This run uses the IHP SG13G2 PDK with a modified .lib file. The gates' delay, capacitance and power values were changed, so the results differ from those of the original IHP SG13G2. The other PDK files (.lef, .gds, wire RC) are unchanged.

`src/rtl/product_bcd_converter_pkg.sv`:
```
// Shared definitions for the multiplier datapath and its BCD readout stage.
// Holds the converter state encoding and the double-dabble adjust constants.
package mult_pkg;

    localparam int PRODUCT_W   = 16;
    localparam int BCD_DIGIT_W = 4;

    localparam logic [BCD_DIGIT_W-1:0] ADJ_THRESH = 4'd5;
    localparam logic [BCD_DIGIT_W-1:0] ADJ_ADD    = 4'd3;

    typedef enum logic [1:0] {
        IDLE,
        CONVERT,
        DONE
    } conv_state_t;

endpackage

```
`src/rtl/product_bcd_converter_if.sv`:
```
// Bus between the multiplier (master) and the BCD converter (slave).
// The master drives ready/product and observes the converter's result.
interface product_bcd_converter_if #(
    parameter int WIDTH  = 16,
    parameter int DIGITS = 5
);
    logic                  ready;
    logic [WIDTH-1:0]      product;
    logic                  busy;
    logic                  valid;
    logic [4*DIGITS-1:0]   bcd;

    modport master (
        output ready,
        output product,
        input  busy,
        input  valid,
        input  bcd
    );

    modport slave (
        input  ready,
        input  product,
        output busy,
        output valid,
        output bcd
    );
endinterface

```
`src/rtl/product_bcd_converter_adj.sv`:
```
// Double-dabble digit correction: a digit of 5 or more gets 3 added so the
// following left shift carries correctly into the next decimal digit.
module bcd_digit_adj
    import mult_pkg::*;
(
    input  logic [BCD_DIGIT_W-1:0] in_i,
    output logic [BCD_DIGIT_W-1:0] out_o
);
    always_comb begin
        out_o = in_i;
        if (in_i >= ADJ_THRESH) begin
            out_o = in_i + ADJ_ADD;
        end
    end
endmodule

```
`src/rtl/product_bcd_converter.sv`:
```
// Captures the multiplier product on a rising ready and converts it to packed
// BCD with a one-bit-per-clock double-dabble; result held with a valid flag.
module product_bcd_converter
    import mult_pkg::*;
#(
    parameter int WIDTH  = PRODUCT_W,
    parameter int DIGITS = 5
) (
    input  logic clock,
    input  logic nreset,
    product_bcd_converter_if.slave bus
);
    localparam int BCD_W = BCD_DIGIT_W * DIGITS;
    localparam int CNT_W = $clog2(WIDTH + 1);

    conv_state_t          state_q, state_d;
    logic                 ready_prev_q;
    logic [WIDTH-1:0]     bin_q, bin_d;
    logic [BCD_W-1:0]     acc_q, acc_d;
    logic [BCD_W-1:0]     acc_adj;
    logic [CNT_W-1:0]     cnt_q, cnt_d;
    logic                 busy_q, busy_d;
    logic                 valid_q, valid_d;
    logic [BCD_W-1:0]     bcd_q, bcd_d;
    logic                 start_evt;

    assign start_evt = bus.ready & ~ready_prev_q;

    genvar gi;
    generate
        for (gi = 0; gi < DIGITS; gi++) begin : g_adj
            bcd_digit_adj u_adj (
                .in_i  (acc_q[gi*BCD_DIGIT_W +: BCD_DIGIT_W]),
                .out_o (acc_adj[gi*BCD_DIGIT_W +: BCD_DIGIT_W])
            );
        end
    endgenerate

    always_ff @(posedge clock or negedge nreset) begin
        if (!nreset) begin
            state_q      <= IDLE;
            ready_prev_q <= 1'b0;
            bin_q        <= '0;
            acc_q        <= '0;
            cnt_q        <= '0;
            busy_q       <= 1'b0;
            valid_q      <= 1'b0;
            bcd_q        <= '0;
        end else begin
            state_q      <= state_d;
            ready_prev_q <= bus.ready;
            bin_q        <= bin_d;
            acc_q        <= acc_d;
            cnt_q        <= cnt_d;
            busy_q       <= busy_d;
            valid_q      <= valid_d;
            bcd_q        <= bcd_d;
        end
    end

    always_comb begin
        state_d = state_q;
        bin_d   = bin_q;
        acc_d   = acc_q;
        cnt_d   = cnt_q;
        busy_d  = busy_q;
        valid_d = valid_q;
        bcd_d   = bcd_q;

        unique case (state_q)
            IDLE: begin
                if (start_evt) begin
                    bin_d   = bus.product;
                    acc_d   = '0;
                    cnt_d   = CNT_W'(WIDTH);
                    busy_d  = 1'b1;
                    valid_d = 1'b0;
                    state_d = CONVERT;
                end
            end
            CONVERT: begin
                // Adjust first, then shift the binary MSB into the BCD LSB.
                {acc_d, bin_d} = {acc_adj, bin_q} << 1;
                cnt_d = cnt_q - 1'b1;
                if (cnt_q == CNT_W'(1)) begin
                    state_d = DONE;
                end
            end
            DONE: begin
                bcd_d   = acc_q;
                valid_d = 1'b1;
                busy_d  = 1'b0;
                state_d = IDLE;
            end
            default: state_d = IDLE;
        endcase
    end

    assign bus.busy  = busy_q;
    assign bus.valid = valid_q;
    assign bus.bcd   = bcd_q;

endmodule

```
`src/flat_wrapper.sv`:
```
// flat-port wrapper written by rule: the top's interface ports become plain ports
module product_bcd_converter_flat import mult_pkg::*;
#(
    parameter int WIDTH  = PRODUCT_W,
    parameter int DIGITS = 5
)
  (clock, nreset, bus_ready, bus_product, bus_busy, bus_valid, bus_bcd);
  product_bcd_converter_if #(.WIDTH(WIDTH), .DIGITS(DIGITS)) bus_i ();
  input  logic clock;
  input  logic nreset;
  input wire logic [$bits(bus_i.ready)-1:0] bus_ready;
  input wire logic [$bits(bus_i.product)-1:0] bus_product;
  output wire logic [$bits(bus_i.busy)-1:0] bus_busy;
  output wire logic [$bits(bus_i.valid)-1:0] bus_valid;
  output wire logic [$bits(bus_i.bcd)-1:0] bus_bcd;
  assign bus_i.ready = bus_ready;
  assign bus_i.product = bus_product;
  assign bus_busy = bus_i.busy;
  assign bus_valid = bus_i.valid;
  assign bus_bcd = bus_i.bcd;
  product_bcd_converter #(.WIDTH(WIDTH), .DIGITS(DIGITS)) u_core (.clock(clock), .nreset(nreset), .bus(bus_i));
endmodule
```
`config.mk`:
```
export PLATFORM = ihp-sg13g2
export DESIGN_NAME = product_bcd_converter_flat
export DESIGN_NICKNAME = d
export VERILOG_FILES = /design/src/rtl/product_bcd_converter_pkg.sv /design/src/rtl/product_bcd_converter_if.sv /design/src/rtl/product_bcd_converter_adj.sv /design/src/rtl/product_bcd_converter.sv /design/src/flat_wrapper.sv
export SDC_FILE = /design/constraint.sdc
export NUM_CORES = 1
export LEC_CHECK = 0
export BUFFER_PORTS_ARGS = -buffer_cell sg13g2_buf_4
export CAP_MARGIN = 25
export CORE_AREA = 20 20 125 128
export CTS_CLUSTER_SIZE = 8
export DETAILED_ROUTE_END_ITERATION = 8
export DIE_AREA = 0 0 145 148
export LIB_FILES = /design/modified/sg13g2_stdcell_typ_1p20V_25C.lib
export PLACE_DENSITY = 0.73
export SYNTH_ARGS = -nofsm -noshare
export SYNTH_HDL_FRONTEND = slang
export SYNTH_HIERARCHICAL = 1
export SYNTH_SLANG_ARGS = --single-unit
```
`constraint.sdc`:
```
create_clock -name clock -period 1.8 [get_ports clock]
set_input_delay 0.36 -clock clock [delete_from_list [all_inputs] [get_ports clock]]
set_output_delay 0.36 -clock clock [all_outputs]
set_load 0.02 [all_outputs]
```
`ihp-sg13g2_excerpts/config.mk`:
```
# Excerpt of ihp-sg13g2/config.mk
# The design's config.mk overrides what is set with ?=.
export DONT_USE_CELLS += \
sg13g2_lgcp_1 \
sg13g2_sighold \
sg13g2_slgcp_1 \
sg13g2_dfrbp_2
export CORE_MARGIN ?= 17.5
export PLACE_DENSITY ?= 0.65
export MIN_ROUTING_LAYER    ?= Metal2
export MAX_ROUTING_LAYER    ?= Metal5
```
`ihp-sg13g2_excerpts/tech.lef`:
```
# Excerpt of ihp-sg13g2/lef/sg13g2_tech.lef
LAYER Metal1
  TYPE ROUTING ;
  DIRECTION HORIZONTAL ;
  PITCH 0.42 ;
  WIDTH 0.16 ;
END Metal1
LAYER Metal2
  TYPE ROUTING ;
  DIRECTION VERTICAL ;
  PITCH 0.48 ;
  WIDTH 0.20 ;
END Metal2
LAYER Metal3
  TYPE ROUTING ;
  DIRECTION HORIZONTAL ;
  PITCH 0.42 ;
  WIDTH 0.20 ;
END Metal3
LAYER Metal4
  TYPE ROUTING ;
  DIRECTION VERTICAL ;
  PITCH 0.48 ;
  WIDTH 0.20 ;
END Metal4
LAYER Metal5
  TYPE ROUTING ;
  DIRECTION HORIZONTAL ;
  PITCH 0.42 ;
  WIDTH 0.20 ;
END Metal5
# Excerpt of ihp-sg13g2/lef/sg13g2_stdcell.lef
SITE CoreSite
  CLASS CORE ;
  SIZE 0.48 BY 3.78 ;
END CoreSite
```
`ihp-sg13g2_excerpts/setRC.tcl`:
```
# Excerpt of ihp-sg13g2/setRC.tcl
# Resistance in kohm and capacitance in pF, per um of wire. Final timing uses extracted values instead.
set_layer_rc -layer Metal2 -resistance 2.53519E-03 -capacitance 1.69121E-04
set_layer_rc -layer Metal3 -resistance 1.54329E-03 -capacitance 1.82832E-04
set_layer_rc -layer Metal4 -resistance 6.31424E-04 -capacitance 1.66454E-04
set_layer_rc -layer Metal5 -resistance 6.84051E-04 -capacitance 8.57431E-05
set_wire_rc -signal -resistance 2.07259E-03 -capacitance 1.73072E-04
set_wire_rc -clock -resistance 2.48603E-03 -capacitance 1.44812E-04
```
`ihp-sg13g2_excerpts/modified/cells.lib`:
```
/* modified .lib (not the original values) */
/* An excerpt, not the whole library; the values are the modified ones that the flow read. It holds,
   for a selection of cell families, the type with the most instances after synthesis of run 1. It
   also covers part of the worst setup path after synthesis of run 1. Some of that path's arcs have
   their delay table, with only the index points near the path's slews and loads. Of an arc's
   conditions, only those that set its delay on the path are kept. The other tables are samples, cut
   to their first index points. Other cells, attributes and tables are omitted. */
/* /design/modified/sg13g2_stdcell_typ_1p20V_25C.lib (modified) */
library (sg13g2_stdcell_typ_1p20V_25C) {
  delay_model : table_lookup;
  capacitive_load_unit (1,pf);
  leakage_power_unit : "1pW";
  time_unit : "1ns";
  voltage_unit : "1V";
  nom_voltage : 1.2;
  power_lut_template (POWER_7x7ds1) {
    variable_1 : input_transition_time;
    variable_2 : total_output_net_capacitance;
  }
  lu_table_template (TIMING_DELAY_7x7ds1) {
    variable_1 : input_net_transition;
    variable_2 : total_output_net_capacitance;
  }
  power_lut_template (passive_POWER_7x1ds1) {
    variable_1 : input_transition_time;
  }
  cell (sg13g2_a21o_1) {
    area : 12.7008;
    cell_leakage_power : 147.215;
    pin (X) {
      direction : "output";
      function : "((A1*A2)+B1)";
      max_capacitance : 0.3;
    }
    pin (A1) {
      direction : "input";
      capacitance : 0.00225559;
    }
    pin (A2) {
      direction : "input";
      capacitance : 0.00233009;
    }
    pin (B1) {
      direction : "input";
      capacitance : 0.00218425;
    }
  }
  cell (sg13g2_a21oi_2) {
    area : 14.5152;
    pin (Y) {
      direction : "output";
      function : "!((A1*A2)+B1)";
      max_capacitance : 0.6;
      timing () {
        related_pin : "A2";
        timing_sense : negative_unate;
        timing_type : combinational;
        cell_rise (TIMING_DELAY_7x7ds1) {
          index_1 ("0.0186, 0.0966, 0.174");
          index_2 ("0.001, 0.0468, 0.078");
          values ( \
            "0.0560949, 0.204295, 0.303658", \
            "0.0864035, 0.240742, 0.340244", \
            "0.103989, 0.27136, 0.37188" \
          );
        }
      }
    }
    pin (A1) {
      direction : "input";
      capacitance : 0.00482482;
    }
    pin (A2) {
      direction : "input";
      capacitance : 0.00504663;
    }
    pin (B1) {
      direction : "input";
      capacitance : 0.00468129;
    }
  }
  cell (sg13g2_and2_1) {
    area : 9.072;
    cell_leakage_power : 169.26;
    pin (X) {
      direction : "output";
      function : "(A*B)";
      max_capacitance : 0.3;
      timing () {
        related_pin : "A";
        timing_sense : positive_unate;
        timing_type : combinational;
        cell_rise (TIMING_DELAY_7x7ds1) {
          index_1 ("0.0186, 0.0966");
          index_2 ("0.001, 0.0234, 0.039");
          values ( \
            "0.0510491, 0.104013, 0.137664", \
            "0.0758351, 0.129549, 0.163141" \
          );
        }
      }
    }
    pin (A) {
      direction : "input";
      capacitance : 0.00193235;
    }
    pin (B) {
      direction : "input";
      capacitance : 0.00192745;
    }
  }
  cell (sg13g2_buf_2) {
    area : 9.072;
    cell_leakage_power : 221.485;
    pin (X) {
      direction : "output";
      function : "A";
      max_capacitance : 0.6;
    }
    pin (A) {
      direction : "input";
      capacitance : 0.00238353;
    }
  }
  cell (sg13g2_buf_4) {
    area : 14.5152;
    pin (X) {
      direction : "output";
      function : "A";
      max_capacitance : 1.2;
      timing () {
        related_pin : "A";
        timing_sense : positive_unate;
        timing_type : combinational;
        cell_rise (TIMING_DELAY_7x7ds1) {
          index_1 ("0.0186, 0.0966");
          index_2 ("0.001, 0.0936");
          values ( \
            "0.0496039, 0.10253", \
            "0.0787934, 0.132548" \
          );
        }
      }
    }
    pin (A) {
      direction : "input";
      capacitance : 0.00336896;
    }
  }
  cell (sg13g2_dfrbpq_1) {
    area : 48.9888;
    cell_leakage_power : 638.145;
    pin (Q) {
      direction : "output";
      function : "IQ";
      max_capacitance : 0.3;
      timing () {
        related_pin : "CLK";
        timing_sense : non_unate;
        timing_type : rising_edge;
        cell_rise (TIMING_DELAY_7x7ds1) {
          index_1 ("0.0186, 0.0966");
          index_2 ("0.001, 0.0234");
          values ( \
            "0.131302, 0.186107", \
            "0.162862, 0.21815" \
          );
        }
      }
    }
    pin (CLK) {
      direction : "input";
      capacitance : 0.00265889;
      internal_power () {
        rise_power (passive_POWER_7x1ds1) {
          index_1 ("0.0186, 0.0966, 0.174");
          values ( \
            "0.00729089, 0.00703593, 0.00705335" \
          );
        }
      }
    }
    pin (D) {
      direction : "input";
      capacitance : 0.00136284;
    }
    pin (RESET_B) {
      direction : "input";
      capacitance : 0.00488319;
    }
    ff (IQ,IQN) {
      clear : "RESET_B'";
      clocked_on : "CLK";
      next_state : "D";
    }
  }
  cell (sg13g2_inv_1) {
    area : 5.4432;
    cell_leakage_power : 67.4134;
    pin (Y) {
      direction : "output";
      function : "!(A)";
      max_capacitance : 0.3;
      timing () {
        related_pin : "A";
        timing_sense : negative_unate;
        timing_type : combinational;
        cell_rise (TIMING_DELAY_7x7ds1) {
          index_1 ("0.0186, 0.0966");
          index_2 ("0.001, 0.0234, 0.039");
          values ( \
            "0.0183026, 0.0755582, 0.114042", \
            "0.0354517, 0.113367, 0.153384" \
          );
        }
      }
    }
    pin (A) {
      direction : "input";
      capacitance : 0.00266673;
    }
  }
  cell (sg13g2_mux2_1) {
    area : 18.144;
    cell_leakage_power : 261.119;
    pin (X) {
      direction : "output";
      function : "(!S*A0)+(S*A1)";
      max_capacitance : 0.3;
      timing () {
        related_pin : "S";
        timing_sense : negative_unate;
        timing_type : combinational;
        when : "(A0 * !A1)";
        cell_fall (TIMING_DELAY_7x7ds1) {
          index_1 ("0.0186, 0.0966");
          index_2 ("0.001, 0.0234");
          values ( \
            "0.133063, 0.196497", \
            "0.165112, 0.228477" \
          );
        }
      }
      internal_power () {
        related_pin : "S";
        rise_power (POWER_7x7ds1) {
          index_1 ("0.0186, 0.0966");
          index_2 ("0.001, 0.0234");
          values ( \
            "0.00680758, 0.00709303", \
            "0.00673907, 0.00701005" \
          );
        }
      }
    }
    pin (A0) {
      direction : "input";
      capacitance : 0.00305861;
    }
    pin (A1) {
      direction : "input";
      capacitance : 0.00317307;
    }
    pin (S) {
      direction : "input";
      capacitance : 0.00555534;
    }
  }
  cell (sg13g2_nand2_1) {
    area : 7.2576;
    cell_leakage_power : 94.2449;
    pin (Y) {
      direction : "output";
      function : "!(A*B)";
      max_capacitance : 0.3;
    }
    pin (A) {
      direction : "input";
      capacitance : 0.00323224;
    }
    pin (B) {
      direction : "input";
      capacitance : 0.00333549;
    }
  }
  cell (sg13g2_nand2b_1) {
    area : 9.072;
    pin (Y) {
      direction : "output";
      function : "!(!A_N*B)";
      max_capacitance : 0.3;
      timing () {
        related_pin : "B";
        timing_sense : negative_unate;
        timing_type : combinational;
        cell_fall (TIMING_DELAY_7x7ds1) {
          index_1 ("0.0186, 0.0966, 0.174");
          index_2 ("0.001, 0.0234");
          values ( \
            "0.0386125, 0.135156", \
            "0.0623925, 0.171325", \
            "0.0769344, 0.202808" \
          );
        }
      }
    }
    pin (A_N) {
      direction : "input";
      capacitance : 0.00251124;
    }
    pin (B) {
      direction : "input";
      capacitance : 0.00338841;
    }
  }
  cell (sg13g2_nor2_1) {
    area : 7.2576;
    cell_leakage_power : 140.97;
    pin (Y) {
      direction : "output";
      function : "!(A+B)";
      max_capacitance : 0.3;
      timing () {
        related_pin : "A";
        timing_sense : negative_unate;
        timing_type : combinational;
        cell_rise (TIMING_DELAY_7x7ds1) {
          index_1 ("0.0186, 0.0966, 0.174");
          index_2 ("0.001, 0.0234, 0.039");
          values ( \
            "0.0390115, 0.160813, 0.244307", \
            "0.0610179, 0.189757, 0.273533", \
            "0.0729752, 0.215012, 0.299856" \
          );
        }
      }
    }
    pin (A) {
      direction : "input";
      capacitance : 0.00291905;
    }
    pin (B) {
      direction : "input";
      capacitance : 0.0028023;
    }
  }
  cell (sg13g2_o21ai_1) {
    area : 9.072;
    cell_leakage_power : 130.439;
    pin (Y) {
      direction : "output";
      function : "!((A1+A2)*B1)";
      max_capacitance : 0.3;
      timing () {
        related_pin : "A1";
        timing_sense : negative_unate;
        timing_type : combinational;
        cell_rise (TIMING_DELAY_7x7ds1) {
          index_1 ("0.0186, 0.0966, 0.174");
          index_2 ("0.001, 0.0234, 0.039");
          values ( \
            "0.0481259, 0.161011, 0.238308", \
            "0.0686508, 0.184343, 0.261844", \
            "0.0819965, 0.204311, 0.282095" \
          );
        }
      }
      internal_power () {
        related_pin : "B1";
        rise_power (POWER_7x7ds1) {
          index_1 ("0.0186, 0.0966, 0.174");
          index_2 ("0.001, 0.0234, 0.039");
          values ( \
            "0.00141543, 0.00184466, 0.00183829", \
            "0.00128725, 0.0016474, 0.00167997", \
            "0.00141118, 0.0015265, 0.00164046" \
          );
        }
      }
    }
    pin (A1) {
      direction : "input";
      capacitance : 0.00256238;
    }
    pin (A2) {
      direction : "input";
      capacitance : 0.00253886;
    }
    pin (B1) {
      direction : "input";
      capacitance : 0.00243932;
    }
  }
  cell (sg13g2_or2_2) {
    area : 10.8864;
    cell_leakage_power : 159.713;
    pin (X) {
      direction : "output";
      function : "(A+B)";
      max_capacitance : 0.6;
      timing () {
        related_pin : "A";
        timing_sense : positive_unate;
        timing_type : combinational;
        cell_rise (TIMING_DELAY_7x7ds1) {
          index_1 ("0.0186, 0.0966");
          index_2 ("0.001, 0.0468, 0.078");
          values ( \
            "0.0665774, 0.138187, 0.181841", \
            "0.108122, 0.1805, 0.224137" \
          );
        }
      }
    }
    pin (A) {
      direction : "input";
      capacitance : 0.00250521;
    }
    pin (B) {
      direction : "input";
      capacitance : 0.0023293;
    }
  }
  cell (sg13g2_xnor2_1) {
    area : 14.5152;
    cell_leakage_power : 362.267;
    pin (Y) {
      direction : "output";
      function : "!(A^B)";
      max_capacitance : 0.3;
      timing () {
        related_pin : "A";
        timing_sense : non_unate;
        timing_type : combinational;
        cell_rise (TIMING_DELAY_7x7ds1) {
          index_1 ("0.0186, 0.0966, 0.174");
          index_2 ("0.001, 0.0234");
          values ( \
            "0.0489565, 0.167773", \
            "0.073744, 0.196725", \
            "0.0891425, 0.22173" \
          );
        }
      }
    }
    pin (A) {
      direction : "input";
      capacitance : 0.004385;
    }
    pin (B) {
      direction : "input";
      capacitance : 0.00396888;
    }
  }
}
```
# results with the modified .lib
After elaboration in Yosys (flattened, before gate mapping)
Cells that the tools add are included.
- register bits after elaboration: 66
- logic and storage cells: 50
- reductions and logical operators: 6
- add/sub/neg operators: 6
- eq/ne operators: 5
- bitwise gates (word level): 2
- order comparisons: 5
- muxes and demuxes: 18
- operator list (kind ; count):
    20-bit one-hot mux with 2 select lines ; 1
    16-bit one-hot mux with 2 select lines ; 1
    4-bit by 3-bit greater-or-equal comparator with 1-bit output, second input constant ; 5
    20-bit 2-to-1 mux ; 1
    4-bit by 2-bit adder with 4-bit output, second input constant ; 4
    16-bit 2-to-1 mux ; 1
    4-bit 2-to-1 mux ; 4
    5-bit one-hot mux with 2 select lines ; 1
    2-bit AND reduction ; 3
    5-bit by 1-bit equality test with 1-bit output, second input constant ; 1
    5-bit 2-to-1 mux ; 1
    5-bit by 1-bit subtractor with 5-bit output, second input constant ; 1
    2-bit 2-to-1 mux ; 2
    2-bit by 1-bit inequality test with 1-bit output, second input constant ; 2
    1-bit one-hot mux with 2 select lines ; 2
    2-bit one-hot mux with 2 select lines ; 1
    2-bit nonzero test ; 2
    3-bit by 2-bit adder with 3-bit output, second input constant ; 1
    3-bit 2-to-1 mux ; 1
    2-bit by 1-bit equality test with 1-bit output, second input constant ; 1
    2-bit equality test, second input constant ; 1
    2-bit zero test ; 1
    1-bit 2-to-1 mux ; 2
    1-bit bitwise AND ; 1
    1-bit NOT ; 1

Depth between registers and ports, before layout
Gate-level depths: netlist of run 1.
- depth after elaboration: 4
- depth in mapped cells: 6
- gate-level depth less buffers: 4

Cells and area by module
The synthesis of run 1 kept the hierarchy.
- by module, submodules not included (module ; times used ; sequential area each (µm²) ; area each (µm²) ; cells an instance):
    product_bcd_converter ; 1 ; 3233.3 ; 5187.3 ; 231
    bcd_digit_adj ; 5 ; 0.0 ; 143.3 ; 13

Worst setup path after synthesis of run 1
OpenSTA, ideal clock, no wires.
- path kind: in2reg
- start point: input port bus_ready
- end point: register u_core.bin_q[1]
- buffers on the path: 1
- library setup time: 102 ps
- path slack: 919 ps
- cell stages on the path: 4
- arrival time: 779 ps
- cell sequence: nand2b_1 -> a21oi_2 -> buf_4 -> mux2_1
- longest elaborated chain between the ends: 3
- RTL lines (element ; RTL line ; RTL):
    start: declaration ; flat_wrapper.sv:11 ; input wire logic [$bits(bus_i.ready)-1:0] bus_ready;
    1-bit bitwise AND ; product_bcd_converter.sv:27 ; assign start_evt = bus.ready & ~ready_prev_q;
    2-bit by 1-bit inequality test with 1-bit output (no source line) ; n/a ;
    2-bit AND reduction (no source line) ; n/a ;
    end signal: assignment ; product_bcd_converter.sv:52 ; bin_q <= bin_d;
    end: declaration ; product_bcd_converter.sv:18 ; logic [WIDTH-1:0] bin_q, bin_d;
No other way between the ends.
A chain may end at the register's enable or synchronous reset.

Final worst setup path of run 1
- start point: register u_core.state_q[0]
- end point: register u_core.bin_q[15]
- longest elaborated chain between the ends: 3
- elaborated cells on any way between the ends: 6
- those cells by class: eq/ne: 2; mux: 1; reduce/logical: 3
- RTL lines (element ; RTL line ; RTL):
    start: declaration ; product_bcd_converter.sv:16 ; conv_state_t state_q, state_d;
    start signal: assignment ; product_bcd_converter.sv:50 ; state_q <= state_d;
    2-bit by 1-bit equality test with 1-bit output or 2-bit zero test (tied branches) ; product_bcd_converter.sv:70 ; unique case (state_q)
    2-bit nonzero test (no source line) or 2-bit by 1-bit inequality test with 1-bit output (tied branches) ; n/a ;
    2-bit AND reduction (no source line) ; n/a ;
Several ways; a longest one is shown, not always the timed one.

Cells and area after synthesis of run 1, for the excerpt's cell types
- cells by type (cell type ; count ; area (µm²)):
    dfrbpq_1 ; 66 ; 3233.3
    mux2_1 ; 55 ; 997.9
    o21ai_1 ; 32 ; 290.3
    inv_1 ; 31 ; 168.7
    nand2_1 ; 21 ; 152.4
    nor2_1 ; 12 ; 87.1
    nand2b_1 ; 8 ; 72.6
    buf_2 ; 7 ; 63.5
    a21o_1 ; 6 ; 76.2
    xnor2_1 ; 5 ; 72.6
    or2_2 ; 5 ; 54.4
    and2_1 ; 4 ; 36.3
    buf_4 ; 2 ; 29.0
    a21oi_2 ; 1 ; 14.5
    types not in the excerpt (15) ; 41 ; 555.0
    total ; 296 ; 5903.8

Cell delays on the worst setup path before layout of run 1
OpenSTA, ideal clock, no wires.
- path kind: in2reg
- input arrival: 0.3600 ns
- arc by arc (cell type ; pins ; edge in and out ; input transition (ns) ; output load (pF) ; arc delay (ns)):
    nand2b_1 ; B -> Y ; rise -> fall ; 0.0000 ; 0.0074 ; 0.0596
    a21oi_2 ; A2 -> Y ; fall -> rise ; 0.0582 ; 0.0115 ; 0.1063
    buf_4 ; A -> X ; rise -> rise ; 0.0836 ; 0.0561 ; 0.1058
    mux2_1 ; S -> X ; rise -> fall ; 0.0510 ; 0.0014 ; 0.1474
- arrival time: 0.7791 ns
- required time: 1.6982 ns
- path slack: 0.9190 ns

# results with the modified .lib
==> summary.md, run 1 <==
| Metric | Value |
|---|---|
| Non-filler cells, final | 377 |
| CTS root buffer | buf_4 |
| H-tree Lvls | 4 |
| Critical path's slowest cell | mux2_1 |
| Leakage power | 449 nW |
| Max Cap Viol | 0 |
| Die area | 0.0215 mm^2 |
| Vias | 2182 |
| RSZ-0062 raised after global routing | false |
| Global route total overflow | 0 |
| Worst path max stage delay | 180 ps |
| Most frequent cells in the layout | dfrbpq_1, mux2_1, inv_1, buf_4, o21ai_1 |
| IO buf count | 40 |
| Sum Neg Setup Slack | 0 ps |
| RR Startpoint | u_core/state_q[0]$_DFFE_PN0P_ |
| Fin nets | 384 |
| Number of global-route vias before repair | 2335 |
| Clk slew on worst S/H paths | 20 ps |
| Hold crit path type | in -> reg |
| Die Y | 148 um |
| Initial Utilization | 55.1% |
| First-pass GRT wire length | 14.4 mm |
| Gpl congestion | 0.505 |
| Final Setup Violations | 0 |
| Crit path from | u_core/state_q[0]$_DFFE_PN0P_ |
| Final Skew | 1.91 ps |
| Failing checks | max-fanout violations |
| Cell Chain, Critical Path | buf_1 > inv_1 > a21oi_2 > buf_1 > buf_1 > mux2_1 |
| Max-fanout violation count | 1 |
| Setup WS pre-CTS | 580 ps |
| CTS sink count | 66 |
| ANT nets after route | 0 |
| Crit path max fanout | 8 |
| Std-Cell Rows | 27 |
| HPWL after DPL | 6.33 mm |
| Fmax | 932 MHz |
| Total CTS buffers | 17 |
| Buf/Inv on CP | 4 |
| Cells after DPL | 346 |
| Drt total wl | 8.67 mm |
| Synth Warn # | 9 |
| PostCTS Resize Cnt | 0 |
| Crit-path leading delay family | buffers and inverters |
| Post-CTS Hold Fix Bufs | 0 |
| Max Root-Sink Buffers | 2 |
| # diodes | 0 |
| Drt first pass iters | 4 |
| Max_slew headroom | 90.5% |
| Syn Area/Cell | 20.0 um^2 |
| Worst Hold Launch | bus_ready |
| Initial antenna violation count | 0 |
| Placement Cell Area | 0.00644 mm^2 |
| Max VDD drop | 12000 uV |
| Crit path capture type | flip-flop |
| Crit path time final | 1070 ps |
| Post-Syn Instances | 294 |
| Routed WL per cell | 23.0 um |
| Tap Count | 0 |
| Crit path DAT | 1190 ps |
| Commonest non-fill, non-tap cell in the layout | dfrbpq_1 |
| Synthesized cell area | 0.00588 mm^2 |
| Worst Tran Pin Value | 238 ps |
| Initial drt markers | 139 |
| Status | finished, violations left |
| Post-route cell area | 0.00691 mm^2 |
| Most used cell, CP | buf_1 |
| Vias per Instance | 5.79 |
| Syn Nets | 313 |
| Clock latency on the worst-skew pair | 210 ps |
| P&R area growth vs syn | 17.4% |
| Setup WS post-layout | 727 ps |
| Post CTS Setup Buffer Count | 0 |
| # DRC | 0 |
| Core ar. | 0.0107 mm^2 |
| Final slew viol count | 0 |
| Ports | 41 |
| CTS tree | done |
| Ratio of cells with drive above 1 in the final layout | 19.4% |
| Gr usage total | 6.05% |
| Hold Violations, Final | 0 |
| Final worst-path cycle share | 59.6% |
| Required time of the critical path | 1910 ps |
| Largest net degree at the start of global routing | 17 |
| Type of the worst setup path | reg -> reg |
| Power density over cell area | 664 mW/mm^2 |
| Chip Width | 145 um |
| Worst setup SP type | flip-flop |
[worst reg2reg max path, stage delays in order (launching register included)]
cell,delay (ps)
dfrbpq_1,150
buf_1,110
inv_1,90
a21oi_2,160
buf_1,150
buf_1,130
mux2_1,180
[metal layers]
layer / vias to the layer above / wire [um] / global-route usage [%]
Metal5: - / 9 / 0
Metal4: 4 / 66 / 0
Metal3: 22 / 3720 / 9.22
Metal2: 959 / 4870 / 15.9
Metal1: 1197 / - / -
[flip-flops by register name, summed over array words and instances, names as in the netlist]
| signal | count |
|---|---|
| u_core/bin_q | 16 |
| u_core/ready_prev_q | 1 |
| u_core/state_q | 2 |
| u_core/cnt_q | 5 |
| u_core/bus.bcd | 20 |
| u_core/bus.busy | 1 |
| u_core/bus.valid | 1 |
| u_core/acc_q | 20 |
[final timing paths]
| kind | slack, ps | cells after the start | endpoint |
|---|---|---|---|
| max | 730 | 6 | u_core/bin_q[15]$_DFFE_PN0P_ |
| min | 220 | 1 | u_core/ready_prev_q$_DFF_PN0_ |
| max reg2reg | 730 | 6 | u_core/bin_q[15]$_DFFE_PN0P_ |
| min reg2reg | 240 | 2 | u_core/acc_q[0]$_DFFE_PN0P_ |
| max in group asynchronous | 1070 | 4 | u_core/bus.bcd[10]$_DFFE_PN0P_ |
| min in group asynchronous | 310 | 1 | u_core/ready_prev_q$_DFF_PN0_ |
[through the flow]
stage          power, mW  hold WS [ps]  utilization [%]
6_report            4.58           219             64.7
5_1_grt             4.93           189             64.7
4_1_cts             4.63           207             64.7
3_5_place_dp        3.66           237             60.3
3_3_place_gp        3.60           227             60.3
2_1_floorplan       3.25           217                -
[power breakdown]
group / internal, mW / total, mW / switching (mW)
logic: 0.756 / 1.42 / 0.663
registers: 1.87 / 2.22 / 0.355
clock network: 0.545 / 0.946 / 0.401
total: 3.17 / 4.58 / 1.42
[layout make-up]
class / count / area, um^2
clock inverters: 14 / 76.2
fillers: 518 / 3770
repair buffers: 65 / 766
clock buffers: 17 / 392
multi-input cells: 184 / 2270
inverters: 31 / 169
flip-flops and latches: 66 / 3230
Note: power is estimated with default switching activity, not from simulation.
==> run 2: changes to the inputs <==
Settings changed: CORE_AREA 20 20 125 128 to 20 20 128 131, DIE_AREA 0 0 145 148 to 0 0 148 151, PLACE_DENSITY 0.73 to 0.72.
Clock period 1.8 ns to 0.86 ns, I/O delays scaled along.
# results with the modified .lib
==> summary.md, run 2 (same netlist as run 1, synthesis figures left out) <==
| Metric | Value |
|---|---|
| Worst Tran Pin Value | 170 ps (-67.5 ps) |
| Placement Cell Area | 0.00657 mm^2 (+2.1%) |
| Worst path max stage delay | 170 ps (about the same) |
| Max-fanout violation count | 1 (unchanged) |
| # DRC | 0 (unchanged) |
| Die Y | 151 um (+2.0%) |
| Final Setup Violations | 0 (unchanged) |
| Max_slew headroom | 93.2% (+2.7 points) |
| Worst R2R Path Depth | 4 (-2) |
| Setup WS post-layout | 70.1 ps (-657 ps) |
| Type of the worst setup path | reg -> reg |
| Power density over cell area | 1390 mW/mm^2 (+110%) |
| Reg power frac | 47.7% (-0.7 points) |
| Most frequent cells in the layout | dfrbpq_1, mux2_1, inv_1, buf_4, o21ai_1 |
| Filler cells | 578 (+12%) |
| H-tree Lvls | 4 (unchanged) |
| Drt total wl | 9.23 mm (+6.5%) |
| Worst Hold Launch | bus_ready |
| Core ar. | 0.0114 mm^2 (+6.6%) |
| Worst Hold Depth | 1 (unchanged) |
| CTS sink count | 66 (unchanged) |
| Total CTS buffers | 17 (unchanged) |
| NetSw | 3.03 mW (+110%) |
| Crit path capture type | flip-flop |
| Ports | 41 (unchanged) |
| Hold Violations, Final | 0 (unchanged) |
| Clock power frac | 20.2% (-0.4 points) |
| Worst setup SP type | flip-flop |
| Final worst-path cycle share | 91.9% (+32 points) |
| RSZ-0062 raised after global routing | false |
| Setup WS pre-CTS | 52.7 ps (-527 ps) |
| ANT nets after route | 0 (unchanged) |
| Global route total overflow | 0 (unchanged) |
| Commonest non-fill, non-tap cell in the layout | dfrbpq_1 |
| Switching Fraction | 30.9% (about the same) |
| Std-Cell Rows | 28 (+3.7%) |
| R2r endpoint | u_core/bin_q[7]$_DFFE_PN0P_ |
| Clk slew on worst S/H paths | 20 ps (about the same) |
| Gpl congestion | 0.476 (-5.8%) |
| Gr usage total | 6.13% (+0.080 points) |
| CTS root buffer | buf_4 |
| First-pass GRT wire length | 14.9 mm (+3.0%) |
| HPWL after DPL | 6.71 mm (+6.0%) |
| Crit path DAT | 900 ps (-290 ps) |
| Total chip power | 9.78 mW (+110%) |
| Clock latency on the worst-skew pair | 210 ps (about the same) |
| Routed WL per cell | 24.1 um (+4.9%) |
| Hold WS | 29.6 ps (-189 ps) |
| Required time of the critical path | 970 ps (-940 ps) |
| Sum Neg Setup Slack | 0 ps (unchanged) |
| Largest net degree at the start of global routing | 17 (unchanged) |
| Most used cell, CP | mux2_1 |
| Crit path max fanout | 6 (-2) |
| Internal | 6.75 mW (+110%) |
| Max Root-Sink Buffers | 2 (unchanged) |
| Initial Utilization | 51.7% (-3.4 points) |
| Final slew viol count | 0 (unchanged) |
| Leakage power | 510 nW (+14%) |
| Crit path time final | 790 ps (-283 ps) |
| Critical path's slowest cell | mux2_1 |
| Max VDD drop | 14200 uV (+18%) |
| Chip Width | 148 um (+2.1%) |
| # diodes | 0 (unchanged) |
| R2R setup slack | 70 ps (-660 ps) |
| Initial antenna violation count | 0 (unchanged) |
| Gate power share | 32.2% (+1.3 points) |
| Vias | 2209 (+1.2%) |
| Final Skew | 5.29 ps (+3.38 ps) |
| IO buf count | 40 (unchanged) |
| Fmax | 1270 MHz (+36%) |
| Initial drt markers | 152 (+9.4%) |
| Tap Count | 0 (unchanged) |
| Max Cap Viol | 0 (unchanged) |
| Hold Path Sink | u_core/ready_prev_q$_DFF_PN0_ |
| Die area | 0.0223 mm^2 (+4.1%) |
| Cell Chain, Critical Path | nor2b_2 > buf_2 > mux2_1 > mux2_1 |
| Vias per Instance | 5.77 (-0.35%) |
| Hold crit path type | in -> reg |
| CTS tree | done |
| Status | finished, violations left |
| P&R area growth vs syn | 19.9% |
| Failing checks | max-fanout violations |
| Number of global-route vias before repair | 2365 (+1.3%) |
| Fin nets | 390 (+1.6%) |
| Post-route cell area | 0.00705 mm^2 (+2.1%) |
| Ratio of cells with drive above 1 in the final layout | 23.8% (+4.4 points) |
| Drt first pass iters | 4 (unchanged) |
| RR Startpoint | u_core/state_q[0]$_DFFE_PN0P_ |
==> run 2: worst max-delay path: cells and delay by family (launching register included) <==
| family | cells | cell delay (ps) |
|---|---|---|
| multiplexers | 2 | 280 |
| flip-flops | 1 | 150 |
| AND/OR/NAND/NOR | 1 | 150 |
| buffers and inverters | 1 | 110 |
==> run 2: worst max-delay path by stage <==
| stage | from | to | slack [ps] |
|---|---|---|---|
| CTS | u_core/state_q[0]$_DFFE_PN0P_ | u_core/acc_q[6]$_DFFE_PN0P_ | 50 |
| detailed placement | u_core/state_q[0]$_DFFE_PN0P_ | u_core/bin_q[15]$_DFFE_PN0P_ | 50 |
| floorplan | u_core/state_q[0]$_DFFE_PN0P_ | u_core/bin_q[1]$_DFFE_PN0P_ | 90 |
| global route | u_core/state_q[0]$_DFFE_PN0P_ | u_core/bin_q[5]$_DFFE_PN0P_ | 5 |
| global placement | u_core/state_q[0]$_DFFE_PN0P_ | u_core/acc_q[11]$_DFFE_PN0P_ | 80 |
| finish | u_core/state_q[0]$_DFFE_PN0P_ | u_core/bin_q[7]$_DFFE_PN0P_ | 70 |
==> run 2: cell type report <==
class | count | area [um^2] | area share [%]
clock inverters | 14 | 76.2 | 1.08
repair buffers | 71 | 900 | 12.8
clock buffers | 17 | 392 | 5.56
multi-input cells | 184 | 2280 | 32.3
inverters | 31 | 169 | 2.39
flip-flops and latches | 66 | 3230 | 45.9
==> run 2: metrics by stage <==
step	util, %	cells
floorplan	-	294
global placement	57.7	352
detailed placement	57.7	352
CTS	61.8	383
global route	62.0	383
finish	62.0	383
==> run 2: routing by layer <==
layer   share of wire [%]  wire length, um  global-route usage, %
Metal2                 55             5090                   15.9
Metal3                 44             4020                   9.47
Metal4                1.3              120                      0
Metal5                  0                0                      0
==> run 2: power groups by stage <==
stage | registers (mW) | clock network, mW | logic [mW]
2_1_floorplan | 4.61 | 0 | 2.20
3_3_place_gp | 4.65 | 0 | 3.05
3_5_place_dp | 4.67 | 0 | 3.15
4_1_cts | 4.66 | 2.03 | 3.18
5_1_grt | 4.79 | 2.13 | 3.49
6_report | 4.66 | 1.97 | 3.15
==> run 2: timing repair <==
item                       in CTS  in global routing
setup buffers                   0                  0
resized for setup               0                  2
setup endpoints to repair       0                  2
hold buffers                    0                  0
==> run 3: changes to the inputs <==
Settings changed: SETUP_SLACK_MARGIN from default to 0.5.
# results with the modified .lib
==> summary.md, run 3 (same netlist as run 1, synthesis figures left out) <==
| Metric | Value |
|---|---|
| CTS sink count | 66 (unchanged) |
| HPWL after DPL | 6.50 mm (-3.1%) |
| Fin nets | 441 (+13%) |
| CTS tree | done |
| Crit path time final | 784 ps (-6.01 ps) |
| Final slew viol count | 0 (unchanged) |
| Final Setup Violations | 0 (unchanged) |
| Max Cap Viol | 0 (unchanged) |
| Worst Tran Pin Value | 158 ps (-12.6 ps) |
| Initial drt markers | 143 (-5.9%) |
| Clk slew on worst S/H paths | 20 ps (about the same) |
| Hold crit path type | in -> reg |
| Max-fanout violation count | 1 (unchanged) |
| CTS root buffer | buf_4 |
| Drt total wl | 10.8 mm (+17%) |
| Vias per Instance | 5.73 (-0.61%) |
| # diodes | 0 (unchanged) |
| Status | finished, violations left |
| RSZ-0062 raised after global routing | true |
| Global route total overflow | 0 (unchanged) |
| Failing checks | max-fanout violations |
| Util after Layout | 74.4% (+12 points) |
| Routed WL per cell | 24.8 um (+3.0%) |
| Leakage power | 411 nW (-19%) |
| Sum Neg Setup Slack | 0 ps (unchanged) |
| Std-Cell Rows | 28 (unchanged) |
| Type of the worst setup path | reg -> reg |
| Final Skew | 3.16 ps (-2.13 ps) |
| Final worst-path cycle share | 91.2% (-0.70 points) |
| Gr usage total | 6.82% (+0.69 points) |
| Crit path DAT | 890 ps (about the same) |
| Initial Utilization | 51.7% (unchanged) |
| Power density over cell area | 1380 mW/mm^2 (-0.22%) |
| Worst R2R Path Depth | 4 (unchanged) |
| Post-CTS Hold Fix Bufs | 0 (unchanged) |
| Worst Hold Depth | 1 (unchanged) |
| Initial antenna violation count | 0 (unchanged) |
| Chip Width | 148 um (unchanged) |
| Die Y | 151 um (unchanged) |
| Gpl congestion | 0.490 (+3.0%) |
| Crit path max fanout | 8 (+2) |
| Largest net degree at the start of global routing | 17 (unchanged) |
| Fmax | 1280 MHz (+0.77%) |
| Placement Cell Area | 0.00664 mm^2 (+1.0%) |
| Number of global-route vias before repair | 2596 (+9.8%) |
| Setup WS post-layout | 76.1 ps (+6.01 ps) |
| First-pass GRT wire length | 16.7 mm (+12%) |
| Drt first pass iters | 4 (unchanged) |
| IO buf count | 40 (unchanged) |
| Core ar. | 0.0114 mm^2 (unchanged) |
| # DRC | 0 (unchanged) |
| Most frequent cells in the layout | buf_8, mux2_1, inv_1, buf_1, dfrbpq_1 |
| Die area | 0.0223 mm^2 (unchanged) |
| Post-route cell area | 0.00847 mm^2 (+20%) |
| ANT nets after route | 0 (unchanged) |
| P&R area growth vs syn | 44.0% |
| Max Root-Sink Buffers | 2 (unchanged) |
| Max_slew headroom | 93.7% (+0.50 points) |
| H-tree Lvls | 4 (unchanged) |
| Required time of the critical path | 970 ps (about the same) |
| Ratio of cells with drive above 1 in the final layout | 38.2% (+14 points) |
| Worst setup SP type | flip-flop |
| Max VDD drop | 16000 uV (+13%) |
| Total CTS buffers | 17 (unchanged) |
| Setup WS pre-CTS | 47.2 ps (-5.55 ps) |
| Vias | 2488 (+13%) |
| Clock latency on the worst-skew pair | 220 ps (about the same) |
| Tap Count | 0 (unchanged) |
| Ports | 41 (unchanged) |
| Crit path capture type | flip-flop |
| Hold Violations, Final | 0 (unchanged) |
[run 3: what timing repair did]
item,CTS,global route
setup endpoints to repair,102,92
gates cloned,0,0
setup buffers,43,6
pin swaps,6,7
gates resized for setup,99,33
[run 3: final timing paths]
| path | slack (ps) | endpoint | startpoint |
|---|---|---|---|
| max | 80 | u_core/bin_q[15]$_DFFE_PN0P_ | u_core/state_q[0]$_DFFE_PN0P_ |
| min | 30 | u_core/ready_prev_q$_DFF_PN0_ | bus_ready |
| max reg2reg | 80 | u_core/bin_q[15]$_DFFE_PN0P_ | u_core/state_q[0]$_DFFE_PN0P_ |
| min reg2reg | 250 | u_core/acc_q[0]$_DFFE_PN0P_ | u_core/bin_q[15]$_DFFE_PN0P_ |
| max in group asynchronous | 520 | u_core/bus.bcd[5]$_DFFE_PN0P_ | nreset |
| min in group asynchronous | 110 | u_core/bus.bcd[12]$_DFFE_PN0P_ | nreset |
[run 3: per-layer routing]
| metal | GRT usage [%] | wire, um |
|---|---|---|
| Metal4 | 0.236 | 274 |
| Metal3 | 10.0 | 4350 |
| Metal2 | 18.2 | 6150 |
| Metal5 | 0 | 0 |
[run 3: stage by stage]
stage          power [mW]  instances  hold WS [ps]
2_1_floorplan        7.12        294           199
3_3_place_gp         7.78        354           234
3_5_place_dp         7.90        354           240
4_1_cts              11.1        428          19.9
5_1_grt              12.4        434          6.40
6_report             11.7        434          27.3
[run 3: worst max-delay path, stage by stage, from the launching register on]
cell,delay (ps)
dfrbpq_2,160
nor2b_2,140
buf_8,80
mux2_2,180
mux2_1,120
[run 3: final cells by class]
| type | count | area [um^2] |
|---|---|---|
| clock buffers | 17 | 392 |
| clock inverters | 14 | 76.2 |
| fillers | 453 | 2910 |
| inverters | 31 | 187 |
| multi-input cells | 184 | 2390 |
| flip-flops and latches | 66 | 3280 |
| repair buffers | 122 | 2140 |
[run 3: report_power, final]
| group | switching [mW] | internal [mW] | total (mW) |
|---|---|---|---|
| sequential | 0.833 | 3.96 | 4.79 |
| combinational | 1.99 | 2.93 | 4.93 |
| clock | 0.863 | 1.14 | 2.00 |
